[src/rtl/pingpong_pkg.sv]
// Shared definitions for the ping-pong buffer controller: FSM encoding and
// the configuration legality rule applied when a job is launched.
package pingpong_pkg;

  typedef enum logic [1:0] {
    IDLE = 2'd0,
    RUN  = 2'd1,
    DONE = 2'd2
  } state_t;

  function automatic logic cfg_legal(input int len, input int tiles, input int depth);
    return (len >= 1) && (len <= depth) && (tiles >= 1);
  endfunction

endpackage

[src/rtl/pingpong_buf_ctrl_if.sv]
// Loader stream, consumer stream and the two-bank buffer bus of the
// ping-pong controller. master = controller side, slave = surroundings.
interface pingpong_buf_ctrl_if #(
  parameter int DATA_WIDTH = 64,
  parameter int ADDR_WIDTH = 6
);
  logic                  in_valid;
  logic                  in_ready;
  logic [DATA_WIDTH-1:0] in_data;
  logic                  out_valid;
  logic                  out_ready;
  logic [DATA_WIDTH-1:0] out_data;
  logic                  out_last;
  logic [1:0]            buf_wr_en;
  logic [ADDR_WIDTH-1:0] buf_wr_addr;
  logic [DATA_WIDTH-1:0] buf_wr_data;
  logic [1:0]            buf_rd_en;
  logic [ADDR_WIDTH-1:0] buf_rd_addr;
  logic [DATA_WIDTH-1:0] buf_rd_data0;
  logic [DATA_WIDTH-1:0] buf_rd_data1;

  modport master (
    input  in_valid, in_data, out_ready, buf_rd_data0, buf_rd_data1,
    output in_ready, out_valid, out_data, out_last,
           buf_wr_en, buf_wr_addr, buf_wr_data, buf_rd_en, buf_rd_addr
  );

  modport slave (
    output in_valid, in_data, out_ready, buf_rd_data0, buf_rd_data1,
    input  in_ready, out_valid, out_data, out_last,
           buf_wr_en, buf_wr_addr, buf_wr_data, buf_rd_en, buf_rd_addr
  );
endinterface

[src/rtl/tile_ptr.sv]
// Beat pointer for one side of the ping-pong: beat counter wrapping at len-1,
// bank select that toggles on each wrap, and a count of completed tiles.
module tile_ptr import pingpong_pkg::*; #(
  parameter int ADDR_WIDTH = 6,
  parameter int CNT_WIDTH  = 16
) (
  input  logic                  clk,
  input  logic                  rst,
  input  logic                  clr,
  input  logic                  inc,
  input  logic [ADDR_WIDTH:0]   len,
  output logic [ADDR_WIDTH-1:0] cnt,
  output logic                  wrap,
  output logic                  bank,
  output logic [CNT_WIDTH-1:0]  tiles
);

  assign wrap = ({1'b0, cnt} == (len - (ADDR_WIDTH+1)'(1)));

  always_ff @(posedge clk or posedge rst) begin
    if (rst) begin
      cnt   <= '0;
      bank  <= 1'b0;
      tiles <= '0;
    end else if (clr) begin
      cnt   <= '0;
      bank  <= 1'b0;
      tiles <= '0;
    end else if (inc) begin
      if (wrap) begin
        cnt   <= '0;
        bank  <= ~bank;
        tiles <= tiles + CNT_WIDTH'(1);
      end else begin
        cnt   <= cnt + ADDR_WIDTH'(1);
      end
    end
  end

endmodule

[src/rtl/pingpong_buf_ctrl.sv]
// Ping-pong controller: fills one buffer bank from the loader while the other
// drains to the consumer, for cfg_tiles tiles of cfg_len beats each.
module pingpong_buf_ctrl import pingpong_pkg::*; #(
  parameter int DATA_WIDTH   = 64,
  parameter int BUFFER_DEPTH = 64,
  parameter int ADDR_WIDTH   = 6,
  parameter int CNT_WIDTH    = 16
) (
  input  logic                  clk,
  input  logic                  rst,
  input  logic                  start,
  input  logic [ADDR_WIDTH:0]   cfg_len,
  input  logic [CNT_WIDTH-1:0]  cfg_tiles,
  output logic                  busy,
  output logic                  done,
  output logic                  cfg_err,
  pingpong_buf_ctrl_if.master   bus
);

  state_t                state, state_nxt;
  logic [ADDR_WIDTH:0]   len_q;
  logic [CNT_WIDTH-1:0]  tiles_q;
  logic [1:0]            full;
  logic                  legal, launch, run;
  logic                  in_ready, out_valid, wr_hs, rd_hs, job_end;
  logic [ADDR_WIDTH-1:0] wr_cnt, rd_cnt;
  logic                  wr_wrap, rd_wrap, wr_bank, rd_bank;
  logic [CNT_WIDTH-1:0]  tiles_wr, tiles_rd;
  logic [DATA_WIDTH-1:0] rd_mux;

  assign legal    = cfg_legal(int'(cfg_len), int'(cfg_tiles), BUFFER_DEPTH);
  assign launch   = (state == IDLE) && start && legal;
  assign run      = (state == RUN);

  // Readiness depends on registered state only, never on in_valid.
  assign in_ready  = run && !full[wr_bank] && (tiles_wr < tiles_q);
  assign out_valid = run && full[rd_bank];
  assign wr_hs     = in_ready && bus.in_valid;
  assign rd_hs     = out_valid && bus.out_ready;
  assign job_end   = rd_hs && rd_wrap && (tiles_rd == (tiles_q - CNT_WIDTH'(1)));

  tile_ptr #(.ADDR_WIDTH(ADDR_WIDTH), .CNT_WIDTH(CNT_WIDTH)) u_wr_ptr (
    .clk(clk), .rst(rst), .clr(launch), .inc(wr_hs), .len(len_q),
    .cnt(wr_cnt), .wrap(wr_wrap), .bank(wr_bank), .tiles(tiles_wr)
  );

  tile_ptr #(.ADDR_WIDTH(ADDR_WIDTH), .CNT_WIDTH(CNT_WIDTH)) u_rd_ptr (
    .clk(clk), .rst(rst), .clr(launch), .inc(rd_hs), .len(len_q),
    .cnt(rd_cnt), .wrap(rd_wrap), .bank(rd_bank), .tiles(tiles_rd)
  );

  always_ff @(posedge clk or posedge rst) begin
    if (rst) begin
      state   <= IDLE;
      cfg_err <= 1'b0;
    end else begin
      state   <= state_nxt;
      cfg_err <= (state == IDLE) && start && !legal;
    end
  end

  // Job configuration is data: captured at launch, never reset.
  always_ff @(posedge clk) begin
    if (launch) begin
      len_q   <= cfg_len;
      tiles_q <= cfg_tiles;
    end
  end

  // Set and clear always hit opposite banks, so both may apply in one cycle.
  always_ff @(posedge clk or posedge rst) begin
    if (rst) begin
      full <= '0;
    end else if (launch) begin
      full <= '0;
    end else begin
      if (wr_hs && wr_wrap) full[wr_bank] <= 1'b1;
      if (rd_hs && rd_wrap) full[rd_bank] <= 1'b0;
    end
  end

  always_comb begin
    state_nxt = state;
    busy      = 1'b0;
    done      = 1'b0;
    case (state)
      IDLE: if (launch) state_nxt = RUN;
      RUN: begin
        busy = 1'b1;
        if (job_end) state_nxt = DONE;
      end
      DONE: begin
        busy      = 1'b1;
        done      = 1'b1;
        state_nxt = IDLE;
      end
      default: state_nxt = IDLE;
    endcase
  end

  assign rd_mux          = rd_bank ? bus.buf_rd_data1 : bus.buf_rd_data0;

  assign bus.in_ready    = in_ready;
  assign bus.buf_wr_en   = wr_hs ? (wr_bank ? 2'b10 : 2'b01) : 2'b00;
  assign bus.buf_wr_addr = wr_cnt;
  assign bus.buf_wr_data = wr_hs ? bus.in_data : '0;
  assign bus.buf_rd_en   = out_valid ? (rd_bank ? 2'b10 : 2'b01) : 2'b00;
  assign bus.buf_rd_addr = rd_cnt;
  assign bus.out_valid   = out_valid;
  assign bus.out_data    = out_valid ? rd_mux : '0;
  assign bus.out_last    = out_valid && rd_wrap;

endmodule
[src/flat_wrapper.sv]
// flat-port wrapper written by rule: the top's interface ports become plain ports
module pingpong_buf_ctrl_flat import pingpong_pkg::*;
#(
  parameter int DATA_WIDTH   = 64,
  parameter int BUFFER_DEPTH = 64,
  parameter int ADDR_WIDTH   = 6,
  parameter int CNT_WIDTH    = 16
)
  (clk, rst, start, cfg_len, cfg_tiles, busy, done, cfg_err, bus_in_valid, bus_in_data, bus_out_ready, bus_buf_rd_data0, bus_buf_rd_data1, bus_in_ready, bus_out_valid, bus_out_data, bus_out_last, bus_buf_wr_en, bus_buf_wr_addr, bus_buf_wr_data, bus_buf_rd_en, bus_buf_rd_addr);
  pingpong_buf_ctrl_if #(.DATA_WIDTH(DATA_WIDTH), .ADDR_WIDTH(ADDR_WIDTH)) bus_i ();
  input  logic clk;
  input  logic rst;
  input  logic start;
  input  logic [ADDR_WIDTH:0] cfg_len;
  input  logic [CNT_WIDTH-1:0] cfg_tiles;
  output logic busy;
  output logic done;
  output logic cfg_err;
  input wire logic [$bits(bus_i.in_valid)-1:0] bus_in_valid;
  input wire logic [$bits(bus_i.in_data)-1:0] bus_in_data;
  input wire logic [$bits(bus_i.out_ready)-1:0] bus_out_ready;
  input wire logic [$bits(bus_i.buf_rd_data0)-1:0] bus_buf_rd_data0;
  input wire logic [$bits(bus_i.buf_rd_data1)-1:0] bus_buf_rd_data1;
  output wire logic [$bits(bus_i.in_ready)-1:0] bus_in_ready;
  output wire logic [$bits(bus_i.out_valid)-1:0] bus_out_valid;
  output wire logic [$bits(bus_i.out_data)-1:0] bus_out_data;
  output wire logic [$bits(bus_i.out_last)-1:0] bus_out_last;
  output wire logic [$bits(bus_i.buf_wr_en)-1:0] bus_buf_wr_en;
  output wire logic [$bits(bus_i.buf_wr_addr)-1:0] bus_buf_wr_addr;
  output wire logic [$bits(bus_i.buf_wr_data)-1:0] bus_buf_wr_data;
  output wire logic [$bits(bus_i.buf_rd_en)-1:0] bus_buf_rd_en;
  output wire logic [$bits(bus_i.buf_rd_addr)-1:0] bus_buf_rd_addr;
  assign bus_i.in_valid = bus_in_valid;
  assign bus_i.in_data = bus_in_data;
  assign bus_i.out_ready = bus_out_ready;
  assign bus_i.buf_rd_data0 = bus_buf_rd_data0;
  assign bus_i.buf_rd_data1 = bus_buf_rd_data1;
  assign bus_in_ready = bus_i.in_ready;
  assign bus_out_valid = bus_i.out_valid;
  assign bus_out_data = bus_i.out_data;
  assign bus_out_last = bus_i.out_last;
  assign bus_buf_wr_en = bus_i.buf_wr_en;
  assign bus_buf_wr_addr = bus_i.buf_wr_addr;
  assign bus_buf_wr_data = bus_i.buf_wr_data;
  assign bus_buf_rd_en = bus_i.buf_rd_en;
  assign bus_buf_rd_addr = bus_i.buf_rd_addr;
  pingpong_buf_ctrl #(.DATA_WIDTH(DATA_WIDTH), .BUFFER_DEPTH(BUFFER_DEPTH), .ADDR_WIDTH(ADDR_WIDTH), .CNT_WIDTH(CNT_WIDTH)) u_core (.clk(clk), .rst(rst), .start(start), .cfg_len(cfg_len), .cfg_tiles(cfg_tiles), .busy(busy), .done(done), .cfg_err(cfg_err), .bus(bus_i));
endmodule
[config.mk]
export PLATFORM = ihp-sg13g2
export DESIGN_NAME = pingpong_buf_ctrl_flat
export DESIGN_NICKNAME = d
export VERILOG_FILES = /design/src/rtl/pingpong_pkg.sv /design/src/rtl/pingpong_buf_ctrl_if.sv /design/src/rtl/tile_ptr.sv /design/src/rtl/pingpong_buf_ctrl.sv /design/src/flat_wrapper.sv
export SDC_FILE = /design/constraint.sdc
export NUM_CORES = 1
export LEC_CHECK = 0
export ABC_AREA = 0
export BUFFER_PORTS_ARGS = -buffer_cell sg13g2_buf_1
export CORE_MARGIN = 24
export CORE_UTILIZATION = 51
export DETAILED_ROUTE_END_ITERATION = 12
export GPL_ROUTABILITY_DRIVEN = 0
export PLACE_DENSITY_LB_ADDON = 0.08
export SLEW_MARGIN = 20
export SYNTH_ARGS = -nofsm -noshare
export SYNTH_HDL_FRONTEND = slang
export SYNTH_SLANG_ARGS = --single-unit
[constraint.sdc]
create_clock -name clk -period 3.45 [get_ports clk]
set_clock_uncertainty 0.1 [all_clocks]
set_input_delay 0.1725 -clock clk [delete_from_list [all_inputs] [get_ports clk]]
set_output_delay 0.1725 -clock clk [all_outputs]
set_load 0.02 [all_outputs]
Word level (Yosys, flattened, before mapping). Index checks and enable logic that the tools add are counted. W data, S select, Z words.

$add $sub $neg: 6. Multiply operators: 0. Divide/modulo/power cells: 0. $lt $le $gt $ge: 8. Equality and inequality tests: 7. Shift operators: 0. Multiplexer cells: 42. Bitwise operators: 5. Reduce and logical (&&, ||, !) cells: 27.

Operators with widths (number): $mux W64 (3); $mux W16 (6); $mux W6 (6); $add A16 B1 Y16 const B (2); $mux W2 (10); $eq A16 B16 Y1 (1); $ge A16 B1 Y1 const B (1); $logic_and A1 B1 Y1 (16); $lt A16 B16 Y1 (1); $sub A16 B1 Y16 const B (1); $eq A6 B7 Y1 (2); $mux W1 (14); $add A6 B1 Y6 const B (2); $reduce_bool A2 Y1 (4); $ge A7 B1 Y1 const B (1); $le A7 B7 Y1 const B (1); $sub A7 B1 Y7 const B (1); $reduce_and A2 Y1 (3); $lt A1 B2 Y1 const B (2); $pmux W2 S2 (1); $and A2 B2 Y2 (1); $demux W1 S1 (2); $eq A2 B1 Y1 const B (1); $eq A2 B2 Y1 const B (1); other kinds (9) (12).

Register bits after elaboration: 74. Latch bits: 0. Memory bits (writable): 0. Bits in read-only memories: 0. Bits of input ports: 220. Output and inout bits: 150. Logic and storage cells: 106. Memories: 0.

Depth between registers and ports, before layout. Gate-level depths: netlist of run 1.

Word-level depth: 12. Gate-level depth with buffers: 12. Mapped depth without buffers: 8.

By module. From an unflattened synthesis of run 1, not the netlist that was laid out.

Cell total of the unflattened synthesis: 787. Area, all modules: 10774.8 um2.

Modules (own cells, without submodules): pingpong_buf_ctrl (times used 1, cells each 455, area each 5622.1 um2, seq. area each 1371.7 um2); tile_ptr (times used 2, cells each 166, area each 2576.4 um2, seq. area each 1126.7 um2).

Worst setup path before layout of run 1. No wires, ideal clock.

Path type: reg2reg. From: register u_core.len_q[0]. To: register u_core.u_rd_ptr.tiles[14]. Library setup time: 0.122 ns. Arrival: 1.529 ns. Required time: 3.228 ns. Slack: 1.698 ns. Stages on the path, launching flop included: 11. Buffers on the path: 2. Clock period less this slack: 1.752 ns. Path through: dfrbpq_1 > buf_8 > nor4_2 > nor2b_2 > mux2_1 > a221oi_1 > and4_1 > buf_1 > nand3_1 > xor2_1 > nor2_1.

Word-level cells in the longest chain between the ends: 4.

RTL lines: from (decl) (line pingpong_buf_ctrl.sv:21) `logic [ADDR_WIDTH:0] len_q;`; from (signal assigned) (line pingpong_buf_ctrl.sv:65) `len_q <= cfg_len;`; $sub A7 B1 Y7 (line tile_ptr.sv:18) `assign wrap = ({1'b0, cnt} == (len - (ADDR_WIDTH+1)'(1)));`; $eq A6 B7 Y1 (line tile_ptr.sv:18); $reduce_bool A2 Y1 (no source line); $reduce_and A2 Y1 (no source line); to (signal assigned) (line tile_ptr.sv:33) `tiles <= tiles + CNT_WIDTH'(1);`; to (decl) (line tile_ptr.sv:15) `output logic [CNT_WIDTH-1:0] tiles`.

Every way passes these cells. A chain may end at the register's enable or synchronous reset.

Worst setup path in the final report of run 1.
From: register u_core.tiles_q[6]. To: output bus_buf_wr_data[1].

Word-level cells in the longest chain between the ends: 4.

RTL lines: from (decl) (line pingpong_buf_ctrl.sv:22) `logic [CNT_WIDTH-1:0] tiles_q;`; from (signal assigned) (line pingpong_buf_ctrl.sv:66) `tiles_q <= cfg_tiles;`; $lt A16 B16 Y1 (line pingpong_buf_ctrl.sv:36) `assign in_ready = run && !full[wr_bank] && (tiles_wr < tiles_q);`; $logic_and A1 B1 Y1 (line pingpong_buf_ctrl.sv:36); $logic_and A1 B1 Y1 (line pingpong_buf_ctrl.sv:38) `assign wr_hs = in_ready && bus.in_valid;`; $mux W64 (line pingpong_buf_ctrl.sv:106) `assign bus.buf_wr_data = wr_hs ? bus.in_data : '0;`; to (decl) (line flat_wrapper.sv:30) `output wire logic [$bits(bus_i.buf_wr_data)-1:0] bus_buf_wr_data;`.

Every way passes these cells.

==> results of run 1 <==
[area by class of cell]
class	instances	area, um2
fill	905	5180
multi-input combinational	523	5500
timing repair buffer	447	3430
tie	23	167
clock inverter	6	32.7
inverter	95	517
sequential	74	3630
clock buffer	17	749
[flip-flops by register name, indices dropped and copies added, names as in the netlist]
signal / count
u_core.cfg_err: 1
u_core.full: 2
u_core.len_q: 7
u_core.state: 2
u_core.tiles_q: 16
u_core.u_rd_ptr.bank: 1
u_core.u_rd_ptr.cnt: 6
u_core.u_rd_ptr.tiles: 16
u_core.u_wr_ptr.bank: 1
u_core.u_wr_ptr.cnt: 6
u_core.u_wr_ptr.tiles: 16
[cell usage after synthesis, types with 2 or more instances]
master | count | area [um2]
a21oi_1 | 21 | 191
a221oi_1 | 7 | 102
a22oi_1 | 74 | 803
and2_1 | 81 | 735
and3_1 | 6 | 76.2
and4_1 | 6 | 87.1
buf_1 | 51 | 370
buf_2 | 11 | 99.8
buf_4 | 3 | 43.5
buf_8 | 2 | 47.2
dfrbpq_1 | 74 | 3630
inv_1 | 95 | 517
mux2_1 | 26 | 472
nand2_1 | 35 | 254
nand2b_1 | 21 | 191
nand3_1 | 23 | 209
nand4_1 | 16 | 174
nor2_1 | 41 | 298
nor2b_1 | 24 | 218
nor3_1 | 19 | 172
nor4_1 | 14 | 152
nor4_2 | 3 | 65.3
o21ai_1 | 43 | 390
or2_1 | 2 | 18.1
or3_1 | 9 | 114
or4_1 | 7 | 102
xnor2_1 | 26 | 377
xor2_1 | 14 | 203
[power by group through the flow]
stage | logic [mW] | registers [mW] | clock network [mW]
after floorplan | 1.00 | 1.34 | 0
after global placement | 1.55 | 1.36 | 0
after detailed placement | 1.55 | 1.36 | 0
after CTS | 1.57 | 1.35 | 1.00
after global routing | 1.71 | 1.37 | 1.04
final | 1.58 | 1.35 | 0.997
[cells in the final DEF (no fill, tap or decap)]
cell type / n
xor2_1: 14
nor4_2: 3
tiehi: 23
nor4_1: 14
xnor2_1: 26
mux4_1: 1
nand2_1: 35
buf_8: 1
nand3b_1: 1
buf_1: 426
or3_1: 9
buf_16: 16
a21o_1: 1
inv_1: 101
dfrbpq_1: 74
a221oi_1: 7
nor2_1: 41
and3_1: 6
nor2b_1: 24
and2_1: 81
nor2b_2: 1
nand3_1: 23
or4_1: 7
a21oi_2: 1
nand2b_1: 21
o21ai_1: 43
a21oi_1: 21
nand4_1: 16
or2_1: 2
dlygate4sd3_1: 21
mux2_1: 26
and4_1: 6
nor3_1: 19
a22oi_1: 74
[cells by family after synthesis]
family	count (synthesis)	share of synthesized area, %
and+or+nand+nor	309	28.3
buffers and inverters	162	10.6
AOI/OAI and AO/OA	147	14.8
DFF	74	35.5
xor gates and xnor gates	40	5.69
muxes	27	5.00
other	1	0.0711
[how the worst max path moves through the flow]
stage / cells after the start / startpoint / slack, ns / endpoint
global route: 12 / u_core.tiles_q[6] / 0.57 / bus_buf_wr_data[1]
detailed placement: 12 / u_core.tiles_q[0] / 1.12 / bus_buf_wr_data[41]
floorplan: 10 / u_core.len_q[0] / 1.70 / u_core.u_rd_ptr.tiles[14]
finish: 12 / u_core.tiles_q[6] / 0.74 / bus_buf_wr_data[1]
CTS: 12 / u_core.tiles_q[6] / 0.79 / bus_buf_wr_data[41]
global placement: 12 / u_core.tiles_q[0] / 1.21 / bus_buf_wr_data[1]
[worst max-delay path, stage by stage, from the launching register on]
cell and delay (ns):
dfrbpq_1 0.23, nor2b_1 0.15, a221oi_1 0.09, a221oi_1 0.19, o21ai_1 0.08, a21oi_1 0.24
and2_1 0.26, buf_1 0.17, buf_1 0.14, buf_1 0.17, buf_1 0.17, and2_1 0.12
buf_1 0.13
[layer usage]
| metal | global-route usage (%) | wire, um | vias to the layer above |
|---|---|---|---|
| Metal1 | - | - | 3444 |
| Metal2 | 30.6 | 16800 | 3139 |
| Metal3 | 21.9 | 17400 | 259 |
| Metal4 | 0.296 | 1910 | 2 |
| Metal5 | 0 | 10 | - |
==> flow_summary_export.csv, run 1 <==
group,metric,value,unit
cts,clk_latency,0.30,ns
die,dieArea,0.0359,mm2
logic_synthesis,syn_area,0.0102,mm2
placed_design,place_inst,1141,
logic_synthesis,ys_warn_count,1,
hold_path,hold_class,"input port to flop",
cts,cts_tree,"built",
timing,maxSlewHeadroom,78.5,%
placed_design,io_buffers,369,
placed_design,place_area,0.0129,mm2
drt,dr.pass1.iters,5,
pwr,seqPwrFrac,34.5,%
hold_path,holdPathStages,2,
die,core.rowCount,36,
hold_path,min_from,"cfg_len[6]",
worst_setup_path,arrival,2.43,ns
cts,clk_pin_slew_worst_paths,0.03,ns
timing,fin_setup_tns,0,ns
layout,utilization,73.0,%
cts,cts_made_buffers,17,
cts,ctsHoldBuffers,19,
pwr,swShare,35.9,%
grt,grt_pass1_vias,6351,
grt,grt_max_degree,17,
worst_setup_path,start_kind,"flop",
cts,cts_max_path_buffers,2,
placed_design,place_ws,1.12,ns
cts,clock-sinks,74,
layout,syn_to_final_growth,37.4,%
cts,clockRootBuffer,"buf_8",
timing,period_minus_slack,2.71,ns
drt,drc,0,
timing,timing.final.crit_share,78.5,%
run_status,violations,"max-fanout violations",
worst_setup_path,r2r_setup_slack,1.17,ns
run_status,outcome,"complete, but fails checks",
layout,drive_gt1_share,1.86,%
timing,worstMarginPinSlew,0.539,ns
layout,stdcell_count,1185,
cts,cts_setup_buffers,0,
timing,finalHoldViolations,0,
logic_synthesis,synth.distinct_cells,34,
timing,finalSetupViolations,0,
layout,final_area,0.0140,mm2
drt,drtIter0Drc,581,
logic_synthesis,syn-instance-count,760,
flow_run,maxCapViolations,0,
drt,postRouteAntennaNets,0,
worst_setup_path,critical_path_class,"flop to primary output",
die,start_util,53.1,%
logic_synthesis,syn_avg_cell_area,13.4,um2
timing,rsz0062_at_grt,"no",
grt,antenna_found_initial,0,
timing,maxSlewViolCount,0,
drt,drt-wirelength-per-cell,30.5,um
worst_setup_path,path_max_fanout,8,
die,die_x,189,um
grt,grt.total_usage,13.0,%
timing,setup_slack,0.743,ns
pwr,p_switching,1.41,mW
grt,grt_overflow,0,
worst_setup_path,cp-end-kind,"primary output",
pwr,p_comb_share,40.2,%
timing,fanout_violations,1,
drt,wirelength,36100,um
logic_synthesis,ys.flop_type,"dfrbpq_1",
logic_synthesis,ys_seq_area_share,35.5,%
drt,vias_per_cell,5.78,
layout,nNetsFinal,1401,
hold_path,holdPathEnd,"u_core.len_q[6]",
timing,timing.hold.ws,0.0115,ns
pwr,p_leak,413,nW
cts,h-tree-depth,4,
worst_setup_path,ff2ff_path_depth,8,
die,n_tap_cell,0,
die,die_y,189,um
pwr,vdd_drop_max,12.1,mV
placed_design,dp_hpwl,30600,um
worst_setup_path,r2r-start,"u_core.len_q[1]",
pwr,p_total,3.93,mW
layout,num_antenna_cells,0,
worst_setup_path,rr_endpoint,"u_core.u_rd_ptr.tiles[4]",
pwr,pwr-share-clk,25.4,%
timing,fmax,369,MHz
pwr,p_int,2.52,mW
worst_setup_path,crit_required,3.18,ns
grt,grt_pass1_wl,51100,um
die,io_pins,370,
cts,cts_resized,0,
drt,vias,6844,
logic_synthesis,synth-seq-cells,74,
die,core_area,0.0192,mm2
pwr,power.density,280,mW/mm2
No activity file was read; power rests on OpenSTA's default activity.
==> run 2, diff against run 1 <==
--- a/config.mk
+++ b/config.mk
@@ -8,7 +8,7 @@
 export ABC_AREA = 0
 export BUFFER_PORTS_ARGS = -buffer_cell sg13g2_buf_1
 export CORE_MARGIN = 24
-export CORE_UTILIZATION = 51
+export CORE_UTILIZATION = 47
 export DETAILED_ROUTE_END_ITERATION = 12
 export GPL_ROUTABILITY_DRIVEN = 0
 export PLACE_DENSITY_LB_ADDON = 0.08
==> constraint.sdc (replaced) <==
create_clock -name clk -period 2.5 [get_ports clk]
set_clock_uncertainty 0.1 [all_clocks]
set_input_delay 0.125 -clock clk [delete_from_list [all_inputs] [get_ports clk]]
set_output_delay 0.125 -clock clk [all_outputs]
set_load 0.02 [all_outputs]
==> flow_summary_export.csv, run 2 (synthesis results as in run 1) <==
group,metric,value,unit
placed_design,io_buffers,369,
worst_setup_path,critPathCapture,"bus_out_data[32]",
cts,h-tree-depth,4,
die,core.rowCount,38,
grt,grt_max_degree,17,
worst_setup_path,cp_slowest_cell,"a21oi_1",
worst_setup_path,rr_endpoint,"u_core.u_wr_ptr.tiles[2]",
timing,fanout_violations,1,
die,start_util,48.2,%
timing,rsz0062_at_grt,"no",
drt,vias,6750,
timing,finalSetupViolations,0,
cts,cts_tree,"built",
timing,fin_setup_tns,0,ns
die,die_x,195,um
cts,cts_made_buffers,17,
drt,wl_metal4,1040,um
drt,dr_wl_metal3,18200,um
worst_setup_path,cp_top_family,"buffers and inverters",
worst_setup_path,startpoint,"u_core.state[1]",
timing,fmax,460,MHz
run_status,violations,"max-fanout violations",
cts,clk_pin_slew_worst_paths,0.03,ns
pwr,p_total,5.46,mW
layout,drive_gt1_share,2.17,%
timing,maxSlewViolCount,0,
run_status,outcome,"complete, but fails checks",
cts,clock-sinks,74,
worst_setup_path,start_kind,"flop",
layout,multiInputGateArea,0.00550,mm2
grt,grt_pass1_wl,51700,um
pwr,power.density,385,mW/mm2
placed_design,dp_hpwl,31300,um
worst_setup_path,path_max_fanout,7,
layout,stdcell_count,1199,
flow_run,maxCapViolations,0,
layout,final_area,0.0142,mm2
grt,grt_overflow,0,
drt,wl_metal2,17000,um
die,die_y,195,um
pwr,p_leak,506,nW
worst_setup_path,cp_common_cell,"buf_1",
layout,layout_commonest_cell,"buf_1",
worst_setup_path,critical_path_depth,9,
hold_path,hold_class,"input port to asynchronous set/reset pin",
worst_setup_path,cp_num_buf_inv,5,
timing,finalHoldViolations,0,
worst_setup_path,critical_path_class,"flop to primary output",
drt,postRouteAntennaNets,0,
layout,syn_to_final_growth,38.9,%
worst_setup_path,max_stage_delay,0.29,ns
drt,wirelength,36300,um
worst_setup_path,path_cells,"nand2b_1 -> a21oi_1 -> and2_1 -> buf_1 -> buf_1 -> buf_1 -> a22oi_1 -> inv_1 -> buf_1",
timing,maxSlewHeadroom,84.8,%
layout,num_antenna_cells,0,
drt,dr.pass1.iters,4,
worst_setup_path,ff2ff_path_depth,9,
drt,drtIter0Drc,411,
drt,vias_per_cell,5.63,
worst_setup_path,arrival,1.95,ns
pwr,vdd_drop_max,6.46,mV
worst_setup_path,cp-end-kind,"primary output",
timing,worstMarginPinSlew,0.380,ns
die,dieArea,0.0382,mm2
worst_setup_path,r2r_setup_slack,0.37,ns
layout,fillCellCount,1156,
cts,clockRootBuffer,"buf_8",
cts,cts_max_path_buffers,2,
placed_design,place_inst,1152,
layout,seq_area,0.00363,mm2
cts,clk_latency,0.30,ns
worst_setup_path,r2r-start,"u_core.len_q[1]",
grt,grt_pass1_vias,6445,
drt,drc,0,
timing,period_minus_slack,2.17,ns
grt,antenna_found_initial,0,
layout,reg_top3,"u_core.tiles_q: 16 flops, u_core.u_rd_ptr.tiles: 16 flops, u_core.u_wr_ptr.tiles: 16 flops",
die,io_pins,370,
grt,grt.total_usage,12.3,%
layout,layout.cells.most_common_list,"buf_1, inv_1, and2_1",
timing,timing.final.crit_share,86.9,%
layout,nNetsFinal,1415,
placed_design,place_area,0.0130,mm2
die,core_area,0.0212,mm2
cts,cts_setup_buffers,0,
drt,drt-wirelength-per-cell,30.2,um
worst_setup_path,crit_required,2.28,ns
die,n_tap_cell,0,
run 2: report_power, final:
group	switching, mW	internal, mW
Sequential	0.118	1.75
Combinational	1.44	0.783
Clock	0.405	0.964
run 2: final cells by class:
| class | instances | area share, % |
|---|---|---|
| Multi-Input combinational cell | 523 | 38.8 |
| Sequential cell | 74 | 25.6 |
| Tie cell | 23 | 1.18 |
| Clock inverter | 6 | 0.230 |
| Inverter | 95 | 3.65 |
| Timing Repair Buffer | 461 | 25.3 |
| Clock buffer | 17 | 5.29 |
run 2: stage by stage:
| stage | utilization [%] | hold WS, ns | setup WS, ns |
|---|---|---|---|
| 2_1_floorplan | - | 0.121 | 0.748 |
| 3_3_place_gp | 61.4 | 0.193 | 0.417 |
| 3_5_place_dp | 61.4 | 0.194 | 0.374 |
| 4_1_cts | 67.0 | 0.0498 | 0.297 |
| 5_1_grt | 67.0 | 0.0701 | 0.150 |
| 6_report | 67.0 | 0.0539 | 0.326 |
run 2: metal layers:
metal	global-route usage [%]	vias up	part of all wire, %
Metal5	0	-	0.061
Metal4	0	4	2.9
Metal3	21.5	121	50
Metal2	28.5	3147	47
Metal1	-	3478	-
run 2: worst min path at each step:
stage                   startpoint                      to  cells past startpoint
finish                         rst  u_core.u_rd_ptr.cnt[4]                      2
global route                   rst  u_core.u_rd_ptr.cnt[4]                      2
CTS                            rst  u_core.u_rd_ptr.cnt[4]                      2
detailed placement  u_core.full[0]          u_core.full[0]                      2
global placement    u_core.full[0]          u_core.full[0]                      2
floorplan               cfg_len[3]         u_core.len_q[3]                      2
run 2: repair_timing:
item	CTS	global route
hold buffers	24	0
endpoints found under the hold margin	24	0
resized for setup	0	0
run 2: worst register-to-register path, stage by stage (launching register included):
cell,delay (ns)
dfrbpq_1,0.24
nor4_2,0.20
nor2b_2,0.22
and4_1,0.19
nor4_1,0.05
a221oi_1,0.26
nand3_1,0.34
buf_1,0.20
or3_1,0.16
a21oi_2,0.07
==> run 3, diff against run 2 <==
==> constraint.sdc (replaced) <==
create_clock -name clk -period 2.4 [get_ports clk]
set_clock_uncertainty 0.1 [all_clocks]
set_input_delay 0.12 -clock clk [delete_from_list [all_inputs] [get_ports clk]]
set_output_delay 0.12 -clock clk [all_outputs]
set_load 0.02 [all_outputs]
==> flow_summary_export.csv, run 3 (synthesis results as in run 1) <==
group,metric,value,unit
run_status,outcome,"complete, but fails checks",
run_status,violations,"max-fanout violations",
layout,reg_top3,"u_core.tiles_q: 16 flops, u_core.u_rd_ptr.tiles: 16 flops, u_core.u_wr_ptr.tiles: 16 flops",
worst_setup_path,path_max_fanout,8,
worst_setup_path,cp_slowest_cell,"dfrbpq_1",
timing,worstMarginPinSlew,0.433,ns
layout,utilization,66.8,%
die,core.rowCount,38,
timing,timing.final.crit_share,90.3,%
hold_path,hold_class,"input port to asynchronous set/reset pin",
worst_setup_path,max_stage_delay,0.24,ns
grt,metal2_usage,27.8,%
grt,grt_pass1_vias,6247,
layout,layout_commonest_cell,"buf_1",
timing,fin_setup_tns,0,ns
timing,fmax,461,MHz
drt,drt-wirelength-per-cell,29.8,um
grt,grt.total_usage,12.0,%
drt,postRouteAntennaNets,0,
timing,finalHoldViolations,0,
placed_design,place_ws,0.314,ns
die,core_area,0.0212,mm2
timing,maxSlewHeadroom,82.7,%
worst_setup_path,path_cells,"nor2b_1 -> a221oi_1 -> a221oi_1 -> o21ai_1 -> a21oi_1 -> and2_2 -> buf_1 -> buf_1 -> and2_1 -> buf_1",
drt,vias_per_cell,5.64,
timing,setup_slack,0.232,ns
placed_design,place_inst,1148,
placed_design,dp_hpwl,30600,um
pwr,p_total,5.66,mW
grt,antenna_found_initial,0,
die,die_y,195,um
timing,fanout_violations,1,
layout,nNetsFinal,1411,
drt,drtIter0Drc,381,
pwr,vdd_drop_max,11.5,mV
layout,final_area,0.0141,mm2
layout,layout.cells.most_common_list,"buf_1, inv_1, and2_1",
cts,clock-sinks,74,
grt,use_metal3,20.8,%
placed_design,place_area,0.0130,mm2
grt,grt_overflow,0,
cts,clk_pin_slew_worst_paths,0.03,ns
pwr,power.density,400,mW/mm2
layout,stdcell_count,1195,
grt,grt.metal4_usage,0.184,%
cts,cts_tree,"built",
die,dieArea,0.0382,mm2
drt,drc,0,
placed_design,io_buffers,369,
layout,fillCellCount,1125,
worst_setup_path,arrival,1.95,ns
drt,wirelength,35600,um
layout,num_antenna_cells,0,
worst_setup_path,critical_path_class,"flop to primary output",
worst_setup_path,cp-end-kind,"primary output",
worst_setup_path,cp_common_cell,"buf_1",
die,io_pins,370,
pwr,p_leak,514,nW
worst_setup_path,crit_required,2.18,ns
die,start_util,48.2,%
worst_setup_path,start_kind,"flop",
cts,cts_made_buffers,17,
worst_setup_path,cp_num_buf_inv,3,
grt,grt_pass1_wl,50700,um
drt,dr.pass1.iters,4,
cts,cts_max_path_buffers,2,
timing,maxSlewViolCount,0,
timing,finalSetupViolations,0,
cts,h-tree-depth,4,
timing,rsz0062_at_grt,"no",
layout,drive_gt1_share,2.34,%
die,n_tap_cell,0,
timing,timing.hold.ws,0.0262,ns
worst_setup_path,cp_top_family,"compound AO/OA/AOI/OAI gates",
timing,period_minus_slack,2.17,ns
grt,busiest_layer,"Metal2",
cts,clockRootBuffer,"buf_8",
flow_run,maxCapViolations,0,
drt,vias,6737,
cts,clk_latency,0.29,ns
grt,grt_max_degree,17,
layout,syn_to_final_growth,38.5,%
die,die_x,195,um
-- run 3: what timing repair did --
action                                  CTS  global route
setup buffers                             0             0
resized for setup                         0             2
hold buffers                             24             0
hold endpoints to repair                 24             0
endpoints found under the setup margin    0            31
-- run 3: layout make-up --
type                            instances  area, um2  area share [%]
Multi-Input combinational cell        523       5500            38.9
Sequential cell                        74       3630            25.7
Timing Repair Buffer                  457       3540            25.1
Clock buffer                           17        749            5.30
Inverter                               95        517            3.66
Tie cell                               23        167            1.18
Clock inverter                          6       32.7           0.231
-- run 3: routing by layer --
layer   vias up  routed length (um)
Metal3      167               17600
Metal2     3097               16700
Metal4        4                1190
Metal1     3469                   -
Metal5        -                  91
-- run 3: where the power goes --
group          internal, mW  total (mW)  switching, mW
sequential             1.82        1.95          0.123
combinational         0.797        2.29           1.49
clock                  1.00        1.42          0.421
-- run 3: path summary, 6_finish.rpt --
path                                    from  slack, ns  cells after the start                   endpoint
max                        u_core.tiles_q[6]       0.23                     10        bus_buf_wr_data[32]
min                                      rst       0.03                      2     u_core.u_rd_ptr.cnt[0]
max reg2reg                  u_core.len_q[0]       0.23                      8  u_core.u_wr_ptr.tiles[14]
min reg2reg                   u_core.full[0]       0.21                      2             u_core.full[0]
max in group asynchronous                rst       1.45                      5  u_core.u_wr_ptr.tiles[15]
min in group clk               bus_out_ready       0.17                      5   u_core.u_rd_ptr.tiles[9]
-- run 3: worst register-to-register path, stage delays in order, from the launching register on --
cell	delay, ns
dfrbpq_1	0.24
nor4_2	0.22
nor2b_2	0.23
and4_1	0.20
nor4_1	0.05
a221oi_1	0.29
nand4_1	0.42
or4_1	0.24
o21ai_1	0.04
